--- config.mk ---
export PLATFORM = ihp-sg13g2
export DESIGN_NAME = stride_window_shift_register
export DESIGN_NICKNAME = d
export VERILOG_FILES = /design/src/rtl/stride_window_shift_register.sv
export SDC_FILE = /design/constraint.sdc
export NUM_CORES = 1
export LEC_CHECK = 0
export BUFFER_PORTS_ARGS = -buffer_cell sg13g2_buf_2
export CORE_UTILIZATION = 30
export CTS_BUF_LIST = sg13g2_buf_16
export DETAILED_ROUTE_END_ITERATION = 8
export PLACE_DENSITY = 0.5
export SETUP_SLACK_MARGIN = 0.02
export SLEW_MARGIN = 0
export SYNTH_ARGS = -nofsm -noshare
export SYNTH_HDL_FRONTEND = slang
export SYNTH_SLANG_ARGS = --single-unit
--- constraint.sdc ---
create_clock -name clock -period 1.4 [get_ports clock]
set_input_delay 0.28 -clock clock [delete_from_list [all_inputs] [get_ports clock]]
set_output_delay 0.28 -clock clock [all_outputs]
set_load 0.005 [all_outputs]
--- src/rtl/stride_window_shift_register.sv ---
// Sliding-window shift register: fills SIZE entries, presents the window, and on ack
// retires a programmable stride of the oldest entries, which stream out on shift_out.
module stride_window_shift_register #(
    parameter int SIZE       = 3,
    parameter int DATA_WIDTH = 32,
    parameter int MAX_STRIDE = 3
) (
    input  logic                               clock,
    input  logic                               reset,
    input  logic                               in_valid,
    output logic                               in_ready,
    input  logic [DATA_WIDTH-1:0]              in_data,
    input  logic                               flush,
    input  logic [$clog2(MAX_STRIDE+1)-1:0]    stride,
    input  logic                               window_ack,
    output logic                               window_valid,
    output logic [SIZE*DATA_WIDTH-1:0]         data_out,
    output logic [DATA_WIDTH-1:0]              shift_out,
    output logic                               shift_out_valid,
    output logic [$clog2(SIZE+1)-1:0]          fill_count
);

    localparam int SW = $clog2(MAX_STRIDE + 1);
    localparam int CW = $clog2(SIZE + 1);

    localparam logic [0:0] ST_FILL   = 1'b0;
    localparam logic [0:0] ST_WINDOW = 1'b1;

    logic [DATA_WIDTH-1:0] r_entry [SIZE];
    logic [DATA_WIDTH-1:0] r_shift_out;
    logic                  r_shift_out_valid;
    logic [CW-1:0]         r_fill_count;
    logic                  r_primed;

    logic [0:0]            w_state;
    logic                  w_accept;
    logic                  w_ack;
    logic [CW-1:0]         w_eff_stride;

    // Zero stride means 1; anything beyond the window depth retires the whole window.
    function automatic logic [CW-1:0] eff_stride(input logic [SW-1:0] s);
        if (s == '0)
            return CW'(1);
        else if (int'(s) > SIZE)
            return CW'(SIZE);
        else
            return CW'(s);
    endfunction

    assign w_state      = (r_fill_count == CW'(SIZE)) ? ST_WINDOW : ST_FILL;
    assign window_valid = (w_state == ST_WINDOW);
    assign in_ready     = (w_state == ST_FILL) && !flush;
    assign w_accept     = in_valid && in_ready;
    assign w_ack        = window_ack && (w_state == ST_WINDOW);
    assign w_eff_stride = eff_stride(stride);

    always_ff @(posedge clock) begin
        if (reset || flush) begin
            for (int i = 0; i < SIZE; i++)
                r_entry[i] <= '0;
            r_shift_out       <= '0;
            r_shift_out_valid <= 1'b0;
            r_fill_count      <= '0;
            r_primed          <= 1'b0;
        end else begin
            r_shift_out_valid <= w_accept && r_primed;
            if (w_ack) begin
                r_fill_count <= CW'(SIZE) - w_eff_stride;
                r_primed     <= 1'b1;
            end else if (w_accept) begin
                for (int i = SIZE - 1; i > 0; i--)
                    r_entry[i] <= r_entry[i-1];
                r_entry[0]   <= in_data;
                r_shift_out  <= r_entry[SIZE-1];
                r_fill_count <= r_fill_count + CW'(1);
            end
        end
    end

    always_comb begin
        data_out = '0;
        for (int i = 0; i < SIZE; i++)
            data_out[i*DATA_WIDTH +: DATA_WIDTH] = r_entry[i];
    end

    assign shift_out       = r_shift_out;
    assign shift_out_valid = r_shift_out_valid;
    assign fill_count      = r_fill_count;

endmodule

==> impl_metrics.ini, run 1 <==
[pwr]
power_frac_comb_pct = 3.1
p_seq_share_pct = 42.1
clkPwrFrac_pct = 54.7
peakVddDrop_mv = 14.8
switchingPower_w = 0.00193
leakage_nw = 1350
p_sw_share_pct = 15.7
power.total_w = 0.0123
p_int_w = 0.0104
power_density_nw_per_um2 = 766

[hold_path]
whs_path_depth = 2
holdPathEnd = fill_count[0]$_SDFFE_PP0P_
min_path_type = input pin to flop
hp-start = window_ack

[yosys]
synth_seq_area_share_pct = 58.8
synth.avg_cell_area_um2 = 18.0
ys_warn_count = 1
syn_area_um2 = 11000
synth_area_leader_cell = dfrbpq_1
synth-seq-cells = 132
ys.flop_type = dfrbpq_1
synth_most_common_cell = dfrbpq_1
synth_area_leaders = dfrbpq_1 (59%), nand4_1 (13%), o21ai_1 (11%)
synthCells = 610
synth_top_cell_area_share_pct = 58.8
synth_commonest_cells = dfrbpq_1 (132), nand2_1 (129), o21ai_1 (129)
synth_cell_type_count = 20

[worst_setup_path]
crit_chain = a21oi_1, buf_1, buf_2
required_ns = 1.12
worstPathArrival_ns = 0.97
worstSetupPathType = flop to output pin
rrSetupSlack_ns = 0.21
critPathLaunchType = flop
r2r_start = fill_count[0]$_SDFFE_PP0P_
rr_endpoint = r_entry[0][28]$_SDFFCE_PN0P_
crit_buf_inv = 2
crit_path_end_kind = output pin
path_delay_family = buffers and inverters
max_stage_delay_ns = 0.23
cp_slowest_cell = dfrbpq_1
cp_max_fo = 7
reg2regPathDepth = 6

[grt]
antenna_found_initial = 0
grt_pass1_vias = 5915
gr-usage-all-layers_pct = 7.00
grt_pass1_wl_um = 40600
grt_max_degree = 17
overflow = 0

[timing]
period_share_pct = 89.6
hold_ws_ns = 0.161
timing_hold_violations_final = 0
skew_ns = 0.00364
period_needed_ns = 1.25
worst_slack_ns = 0.145
setup_viol = 0
max_freq_mhz = 797
tightestPinTransition_ns = 0.265
maxSlewViolCount = 0
finalSetupTns_ns = 0
rsz0062_at_grt = no
relSlewSlack_pct = 89.4
drv_fanout = 1

[route]
dr.first_iter.drc_count = 201
dr_wl_metal4_um = 141
wl_metal3_um = 13500
wl_metal2_um = 13300
first_pass_iters = 4
finalWirelength_um = 26900
vias = 5488
via_per_inst = 5.44
antenna_left = 0
drc = 0
route.detailed.wl_per_inst_um = 26.6

[clock_network]
holdBufCountCts = 0
cts_resized = 0
clock-sinks = 132
cts_tree = done
clk_latency_ns = 0.28
clockRootBuffer = buf_16
path_clk_slew_ns = 0.02
cts_buffers = 49
clockBufferDepth = 3
post-cts-setup-buffers = 0
h-tree-depth = 5

[status]
violations = fanout limit
outcome = complete, but fails checks

[floorplan]
rows = 50
die_w_um = 226
ios = 172
dieArea_um2 = 51300
initial_core_util_pct = 30.5
core_um2 = 36100
n_tap_cell = 0
die_y_um = 226

[placed_design]
dp_hpwl_um = 21400
port-buffer-count = 171
gp_congestion = 0.506
dp_slack_ns = 0.120

[final_layout]
diodes = 0
nets = 1046
fillCellCount = 2246
drive_above_1_share_pct = 26.6
areaGrowthSynthToFinish_pct = 46.1

[run]
drv_cap = 0
-- worst reg2reg max path: stages (launching register included) --
cell      delay (ns)
dfrbpq_1        0.23
nand2_2         0.10
buf_1           0.14
buf_1           0.17
buf_1           0.19
nand4_1         0.17
o21ai_1         0.06
-- sequential cells by signal, indices dropped and copies added, names as in the netlist --
register / cells
fill_count: 2
shift_out: 32
r_primed: 1
r_entry: 96
shift_out_valid: 1
-- cells by family (layout without fill, tap and decap cells) --
logic type,count (synthesis),after routing,share of synthesized area (%)
DFF,132,132,58.8
and+or+nand+nor,267,267,22.1
buffers and inverters,76,344,7.95
AOI/OAI and AO/OA,134,134,11.1
other,1,132,0.0660
-- worst max path at each step --
stage	from	endpoint	slack, ns	cells past startpoint
after CTS	fill_count[0]$_SDFFE_PP0P_	in_ready	0.11	3
final	fill_count[0]$_SDFFE_PP0P_	in_ready	0.15	3
after detailed placement	flush	shift_out[13]$_SDFFE_PP0P_	0.12	6
after global placement	in_valid	r_entry[0][9]$_SDFFCE_PN0P_	0.14	6
after global routing	fill_count[0]$_SDFFE_PP0P_	in_ready	0.04	3
after floorplan	fill_count[0]$_SDFFE_PP0P_	r_entry[0][55]$_SDFFCE_PN0P_	0.50	7
-- cell type report --
cell class / count / area, um^2 / area share, %
clock buffer: 49 / 2220 / 13.8
clock inverter: 4 / 21.8 / 0.136
inverter: 2 / 10.9 / 0.0678
multi-input combinational: 401 / 3650 / 22.7
sequential: 132 / 6470 / 40.2
tie: 132 / 958 / 5.96
timing repair buffer: 289 / 2740 / 17.1
-- power by group through the flow --
| stage | combinational, W | sequential, W | clock [W] |
|---|---|---|---|
| 2_1_floorplan | 0.000231 | 0.00522 | 0 |
| 3_3_place_gp | 0.000386 | 0.00522 | 0 |
| 3_5_place_dp | 0.000386 | 0.00522 | 0 |
| 4_1_cts | 0.000388 | 0.00519 | 0.00680 |
| 5_1_grt | 0.000435 | 0.00519 | 0.00700 |
| 6_report | 0.000388 | 0.00519 | 0.00674 |
-- routing by layer --
| metal | share of wire, % | track usage, % | vias up |
|---|---|---|---|
| Metal5 | 0 | 0 | - |
| Metal4 | 0.53 | 0 | 0 |
| Metal3 | 50 | 12.6 | 36 |
| Metal2 | 49 | 15.6 | 2463 |
| Metal1 | - | - | 2989 |
-- cell usage in the layout, fill, tap and decap left out, types with 2 or more instances in the layout --
master	netlist	routed
dfrbpq_1	132	132
tiehi	1	132
and2_1	2	2
buf_4	3	6
buf_1	23	72
nand4_1	128	128
buf_2	33	196
inv_1	2	6
a21oi_1	4	4
o21ai_1	129	129
nand3_1	2	2
buf_8	15	15
buf_16	0	49
nand2_1	129	129
-- per-stage QoR --
stage,cell area [um^2],instances,utilization [%]
floorplan,11900,741,-
global placement,13800,956,38.3
detailed placement,13800,956,38.3
CTS,16100,1009,44.5
global route,16100,1009,44.5
finish,16100,1009,44.5
(Power assumes the default switching activity.)
==> inputs of run 2 (changes only) <==
==> constraint.sdc (replaced) <==
create_clock -name clock -period 1.45 [get_ports clock]
set_input_delay 0.29 -clock clock [delete_from_list [all_inputs] [get_ports clock]]
set_output_delay 0.29 -clock clock [all_outputs]
set_load 0.005 [all_outputs]
==> impl_metrics.ini, run 2 (synthesis results as in run 1) <==
[final_layout]
layout_common_cells = buf_2 (187), dfrbpq_1 (132), tiehi (132)
nets = 1055
drive_above_1_share_pct = 23.9
final_area_um2 = 15900
mostFrequentLayoutCell = buf_2
instances_no_fill = 1018
diodes = 0
top_register = r_entry
largest_reg_flops = 96
fillCellCount = 2246
areaGrowthSynthToFinish_pct = 44.5

[grt]
antenna_found_initial = 0
grt_pass1_vias = 5928
grt_max_degree = 17
grt_pass1_wl_um = 41000
gr-usage-all-layers_pct = 7.06
overflow = 0

[clock_network]
clock-sinks = 132
cts_tree = done
cts_buffers = 49
path_clk_slew_ns = 0.02
clk_latency_ns = 0.29
clockBufferDepth = 3
clockRootBuffer = buf_16
holdBufCountCts = 0
h-tree-depth = 5

[floorplan]
initial_core_util_pct = 30.5
rows = 50
die_y_um = 226
die_w_um = 226
ios = 172
dieArea_um2 = 51300
n_tap_cell = 0
core_um2 = 36100

[placed_design]
dpl.cell_count = 963
gp_congestion = 0.507
place_area_um2 = 13600
dp_hpwl_um = 21700
port-buffer-count = 171
dp_slack_ns = 0.0791

[status]
outcome = complete, but fails checks
violations = fanout limit

[worst_setup_path]
worstSetupPathType = flop to output pin
cp_max_fo = 8
critPathLaunchType = flop
required_ns = 1.16
reg2regPathDepth = 6
worstPathArrival_ns = 1.03
crit_path_end_kind = output pin

[route]
vias = 5461
antenna_left = 0
dr.first_iter.drc_count = 211
finalWirelength_um = 27300
first_pass_iters = 4
via_per_inst = 5.36
drc = 0
route.detailed.wl_per_inst_um = 26.8

[pwr]
p_int_w = 0.00999
switchingPower_w = 0.00185
p_seq_share_pct = 42.3
clkPwrFrac_pct = 54.8
power_frac_comb_pct = 2.9
p_sw_share_pct = 15.6
leakage_nw = 1360
power_density_nw_per_um2 = 745
peakVddDrop_mv = 11.7

[timing]
period_share_pct = 91.1
tightestPinTransition_ns = 0.194
relSlewSlack_pct = 92.2
worst_slack_ns = 0.130
finalSetupTns_ns = 0
skew_ns = 0.00944
max_freq_mhz = 757
rsz0062_at_grt = no
drv_fanout = 1
maxSlewViolCount = 0
setup_viol = 0
timing_hold_violations_final = 0
period_needed_ns = 1.32

[hold_path]
min_path_type = input pin to flop
whs_path_depth = 3

[run]
drv_cap = 0
-- run 2: cell count changes in the layout (fill, tap and decap cells not counted), sizes merged --
| cell | before | now |
|---|---|---|
| buf | 338 | 347 |
-- run 2: layout make-up --
type	count	area, um^2	share of cell area, %
tie cells	132	958	6.03
clock buffers	49	2220	14.0
multi-input cells	401	3650	22.9
inverters	2	10.9	0.0685
clock inverters	4	21.8	0.137
repair buffers	298	2570	16.1
flip-flops and latches	132	6470	40.7
-- run 2: worst paths after layout --
kind | from | to | slack [ns]
worst min-delay path | in_data[10] | r_entry[0][10]$_SDFFCE_PN0P_ | 0.17
worst max-delay path | fill_count[0]$_SDFFE_PP0P_ | in_ready | 0.13
worst max register to register | fill_count[0]$_SDFFE_PP0P_ | r_entry[0][23]$_SDFFCE_PN0P_ | 0.24
worst min register to register | r_primed$_SDFFE_PP0P_ | shift_out_valid$_SDFF_PP0_ | 0.27
-- run 2: repair_timing --
item,4_1_cts,5_1_grt
endpoints found under the setup margin,1,2
setup buffers,0,2
pin swaps,0,1
gates resized for setup,1,0
-- run 2: through the flow --
stage / total power (W) / hold WS [ns] / util [%]
after floorplan: 0.00526 / 0.259 / -
after global placement: 0.00538 / 0.267 / 37.7
after detailed placement: 0.00538 / 0.270 / 37.8
after CTS: 0.0119 / 0.149 / 44.0
after global routing: 0.0121 / 0.112 / 44.0
final: 0.0118 / 0.167 / 44.0
-- run 2: power by group through the flow --
stage | combinational [W] | sequential [W] | clock [W]
2_1_floorplan | 0.000223 | 0.00504 | 0
3_3_place_gp | 0.000342 | 0.00504 | 0
3_5_place_dp | 0.000343 | 0.00504 | 0
4_1_cts | 0.000345 | 0.00501 | 0.00656
5_1_grt | 0.000390 | 0.00501 | 0.00674
6_report | 0.000345 | 0.00501 | 0.00649
-- run 2: worst max-delay path: stages (launching register included) --
cell	delay, ns
dfrbpq_1	0.23
a21oi_1	0.12
buf_2	0.16
buf_1	0.13
buf_2	0.10
-- run 2: per-layer routing --
metal | global-route usage (%) | vias up | wire [um]
Metal1 | - | 2997 | -
Metal2 | 16.0 | 2436 | 13800
Metal3 | 12.6 | 26 | 13400
Metal4 | 0 | 2 | 52
Metal5 | 0 | - | 2
==> inputs of run 3 (changes only) <==
--- a/config.mk
+++ b/config.mk
@@ -6,10 +6,12 @@
 export NUM_CORES = 1
 export LEC_CHECK = 0
 export BUFFER_PORTS_ARGS = -buffer_cell sg13g2_buf_2
+export CELL_PAD_IN_SITES_DETAIL_PLACEMENT = 1
+export CELL_PAD_IN_SITES_GLOBAL_PLACEMENT = 1
 export CORE_UTILIZATION = 30
 export CTS_BUF_LIST = sg13g2_buf_16
 export DETAILED_ROUTE_END_ITERATION = 8
-export PLACE_DENSITY = 0.5
+export PLACE_DENSITY = 0.61
 export SETUP_SLACK_MARGIN = 0.02
 export SLEW_MARGIN = 0
 export SYNTH_ARGS = -nofsm -noshare
==> constraint.sdc (replaced) <==
create_clock -name clock -period 1.7 [get_ports clock]
set_input_delay 0.34 -clock clock [delete_from_list [all_inputs] [get_ports clock]]
set_output_delay 0.34 -clock clock [all_outputs]
set_load 0.005 [all_outputs]
==> impl_metrics.ini, run 3 (synthesis results as in run 1) <==
[status]
outcome = complete, but fails checks
violations = fanout limit

[worst_setup_path]
rrSetupSlack_ns = 0.42
crit_path_end_kind = output pin
critPathLaunchType = flop
cp_max_fo = 8
worstSetupPathType = flop to output pin
worstPathArrival_ns = 1.03
cp-startpoint = fill_count[0]$_SDFFE_PP0P_
r2r_start = fill_count[0]$_SDFFE_PP0P_
rr_endpoint = r_entry[0][39]$_SDFFCE_PN0P_
required_ns = 1.36
critPathCapture = in_ready
reg2regPathDepth = 5

[route]
via_per_inst = 5.48
dr.first_iter.drc_count = 220
dr_wl_metal4_um = 255
drc = 0
route.detailed.wl_per_inst_um = 27.5
finalWirelength_um = 28100
antenna_left = 0
vias = 5595
first_pass_iters = 5
wl_metal2_um = 14500
wl_metal3_um = 13300

[grt]
overflow = 0
grt_pass1_vias = 6158
gr-usage-all-layers_pct = 7.28
grt_max_degree = 17
grt_pass1_wl_um = 42600
antenna_found_initial = 0

[floorplan]
die_w_um = 226
initial_core_util_pct = 30.5
core_um2 = 36100
die_y_um = 226
ios = 172
n_tap_cell = 0
rows = 50
dieArea_um2 = 51300

[final_layout]
largest_reg_flops = 96
top_register = r_entry
areaGrowthSynthToFinish_pct = 44.7
nets = 1058
drive_above_1_share_pct = 23.2
fin_util_pct = 44.1
mostFrequentLayoutCell = buf_2
layout_common_cells = buf_2 (182), dfrbpq_1 (132), tiehi (132)
diodes = 0

[placed_design]
port-buffer-count = 171
gp_congestion = 0.509
dp_hpwl_um = 22200

[pwr]
switchingPower_w = 0.00160
peakVddDrop_mv = 11.8
power_frac_comb_pct = 2.9
power.total_w = 0.0101
p_seq_share_pct = 42.2
power_density_nw_per_um2 = 637
p_int_w = 0.00853
p_sw_share_pct = 15.8
clkPwrFrac_pct = 54.9
leakage_nw = 1280

[timing]
timing_hold_violations_final = 0
maxSlewViolCount = 0
relSlewSlack_pct = 90.2
skew_ns = 0.00349
setup_viol = 0
max_freq_mhz = 729
rsz0062_at_grt = no
tightestPinTransition_ns = 0.246
period_share_pct = 80.6
period_needed_ns = 1.37
drv_fanout = 1
finalSetupTns_ns = 0

[clock_network]
cts_resized = 0
post-cts-setup-buffers = 0
cts_tree = done
clockRootBuffer = buf_16
clock-sinks = 132
clockBufferDepth = 3
h-tree-depth = 5
holdBufCountCts = 0
path_clk_slew_ns = 0.02
cts_buffers = 49
clk_latency_ns = 0.29

[hold_path]
min_path_type = input pin to flop

[run]
drv_cap = 0
-- run 3: cell types whose count changed in the layout (fill, tap and decap cells not counted), sizes merged --
cell and delta:
buf +3
-- run 3: metal layers --
layer	up-vias	part of all wire (%)	track usage (%)
Metal2	2551	52	17.0
Metal5	-	0	0
Metal3	45	48	12.5
Metal1	2999	-	-
Metal4	0	0.91	0.0683
-- run 3: critical path, cell delays in order (launching register included) --
cell	delay [ns]
dfrbpq_1	0.23
a21oi_1	0.16
buf_1	0.21
buf_2	0.14
-- run 3: how the worst min path moves through the flow --
| stage | slack (ns) | cells after the start | to | start |
|---|---|---|---|---|
| CTS | 0.20 | 3 | r_entry[0][13]$_SDFFCE_PN0P_ | in_data[13] |
| global placement | 0.27 | 1 | shift_out_valid$_SDFF_PP0_ | r_primed$_SDFFE_PP0P_ |
| floorplan | 0.26 | 1 | shift_out_valid$_SDFF_PP0_ | r_primed$_SDFFE_PP0P_ |
| global route | 0.19 | 3 | r_entry[0][4]$_SDFFCE_PN0P_ | in_data[4] |
| finish | 0.22 | 3 | r_entry[0][13]$_SDFFCE_PN0P_ | in_data[13] |
| detailed placement | 0.27 | 1 | shift_out_valid$_SDFF_PP0_ | r_primed$_SDFFE_PP0P_ |
-- run 3: area by class of cell --
cell class / count / area (um^2)
Clock inverter: 4 / 21.8
Sequential cell: 132 / 6470
Tie cell: 132 / 958
Inverter: 2 / 10.9
Clock buffer: 49 / 2220
Timing Repair Buffer: 301 / 2580
Multi-Input combinational cell: 401 / 3650
Fill cell: 2485 / 20200
-- run 3: power groups by stage --
stage                     registers, W  logic (W)  clock network [W]
after floorplan                0.00430   0.000191                  0
final                          0.00427   0.000297            0.00556
after detailed placement       0.00430   0.000294                  0
after global placement         0.00430   0.000293                  0
after global routing           0.00428   0.000336            0.00577
after CTS                      0.00427   0.000296            0.00561
-- run 3: per-stage QoR --
step / instance area [um^2] / instances / worst slack [ns] / hold WS, ns
after detailed placement: 13700 / 968 / 0.296 / 0.269
final: 15900 / 1021 / 0.329 / 0.223
after floorplan: 11900 / 741 / 0.740 / 0.259
after global placement: 13700 / 967 / 0.354 / 0.267
after CTS: 15900 / 1021 / 0.273 / 0.196
after global routing: 15900 / 1021 / 0.199 / 0.193
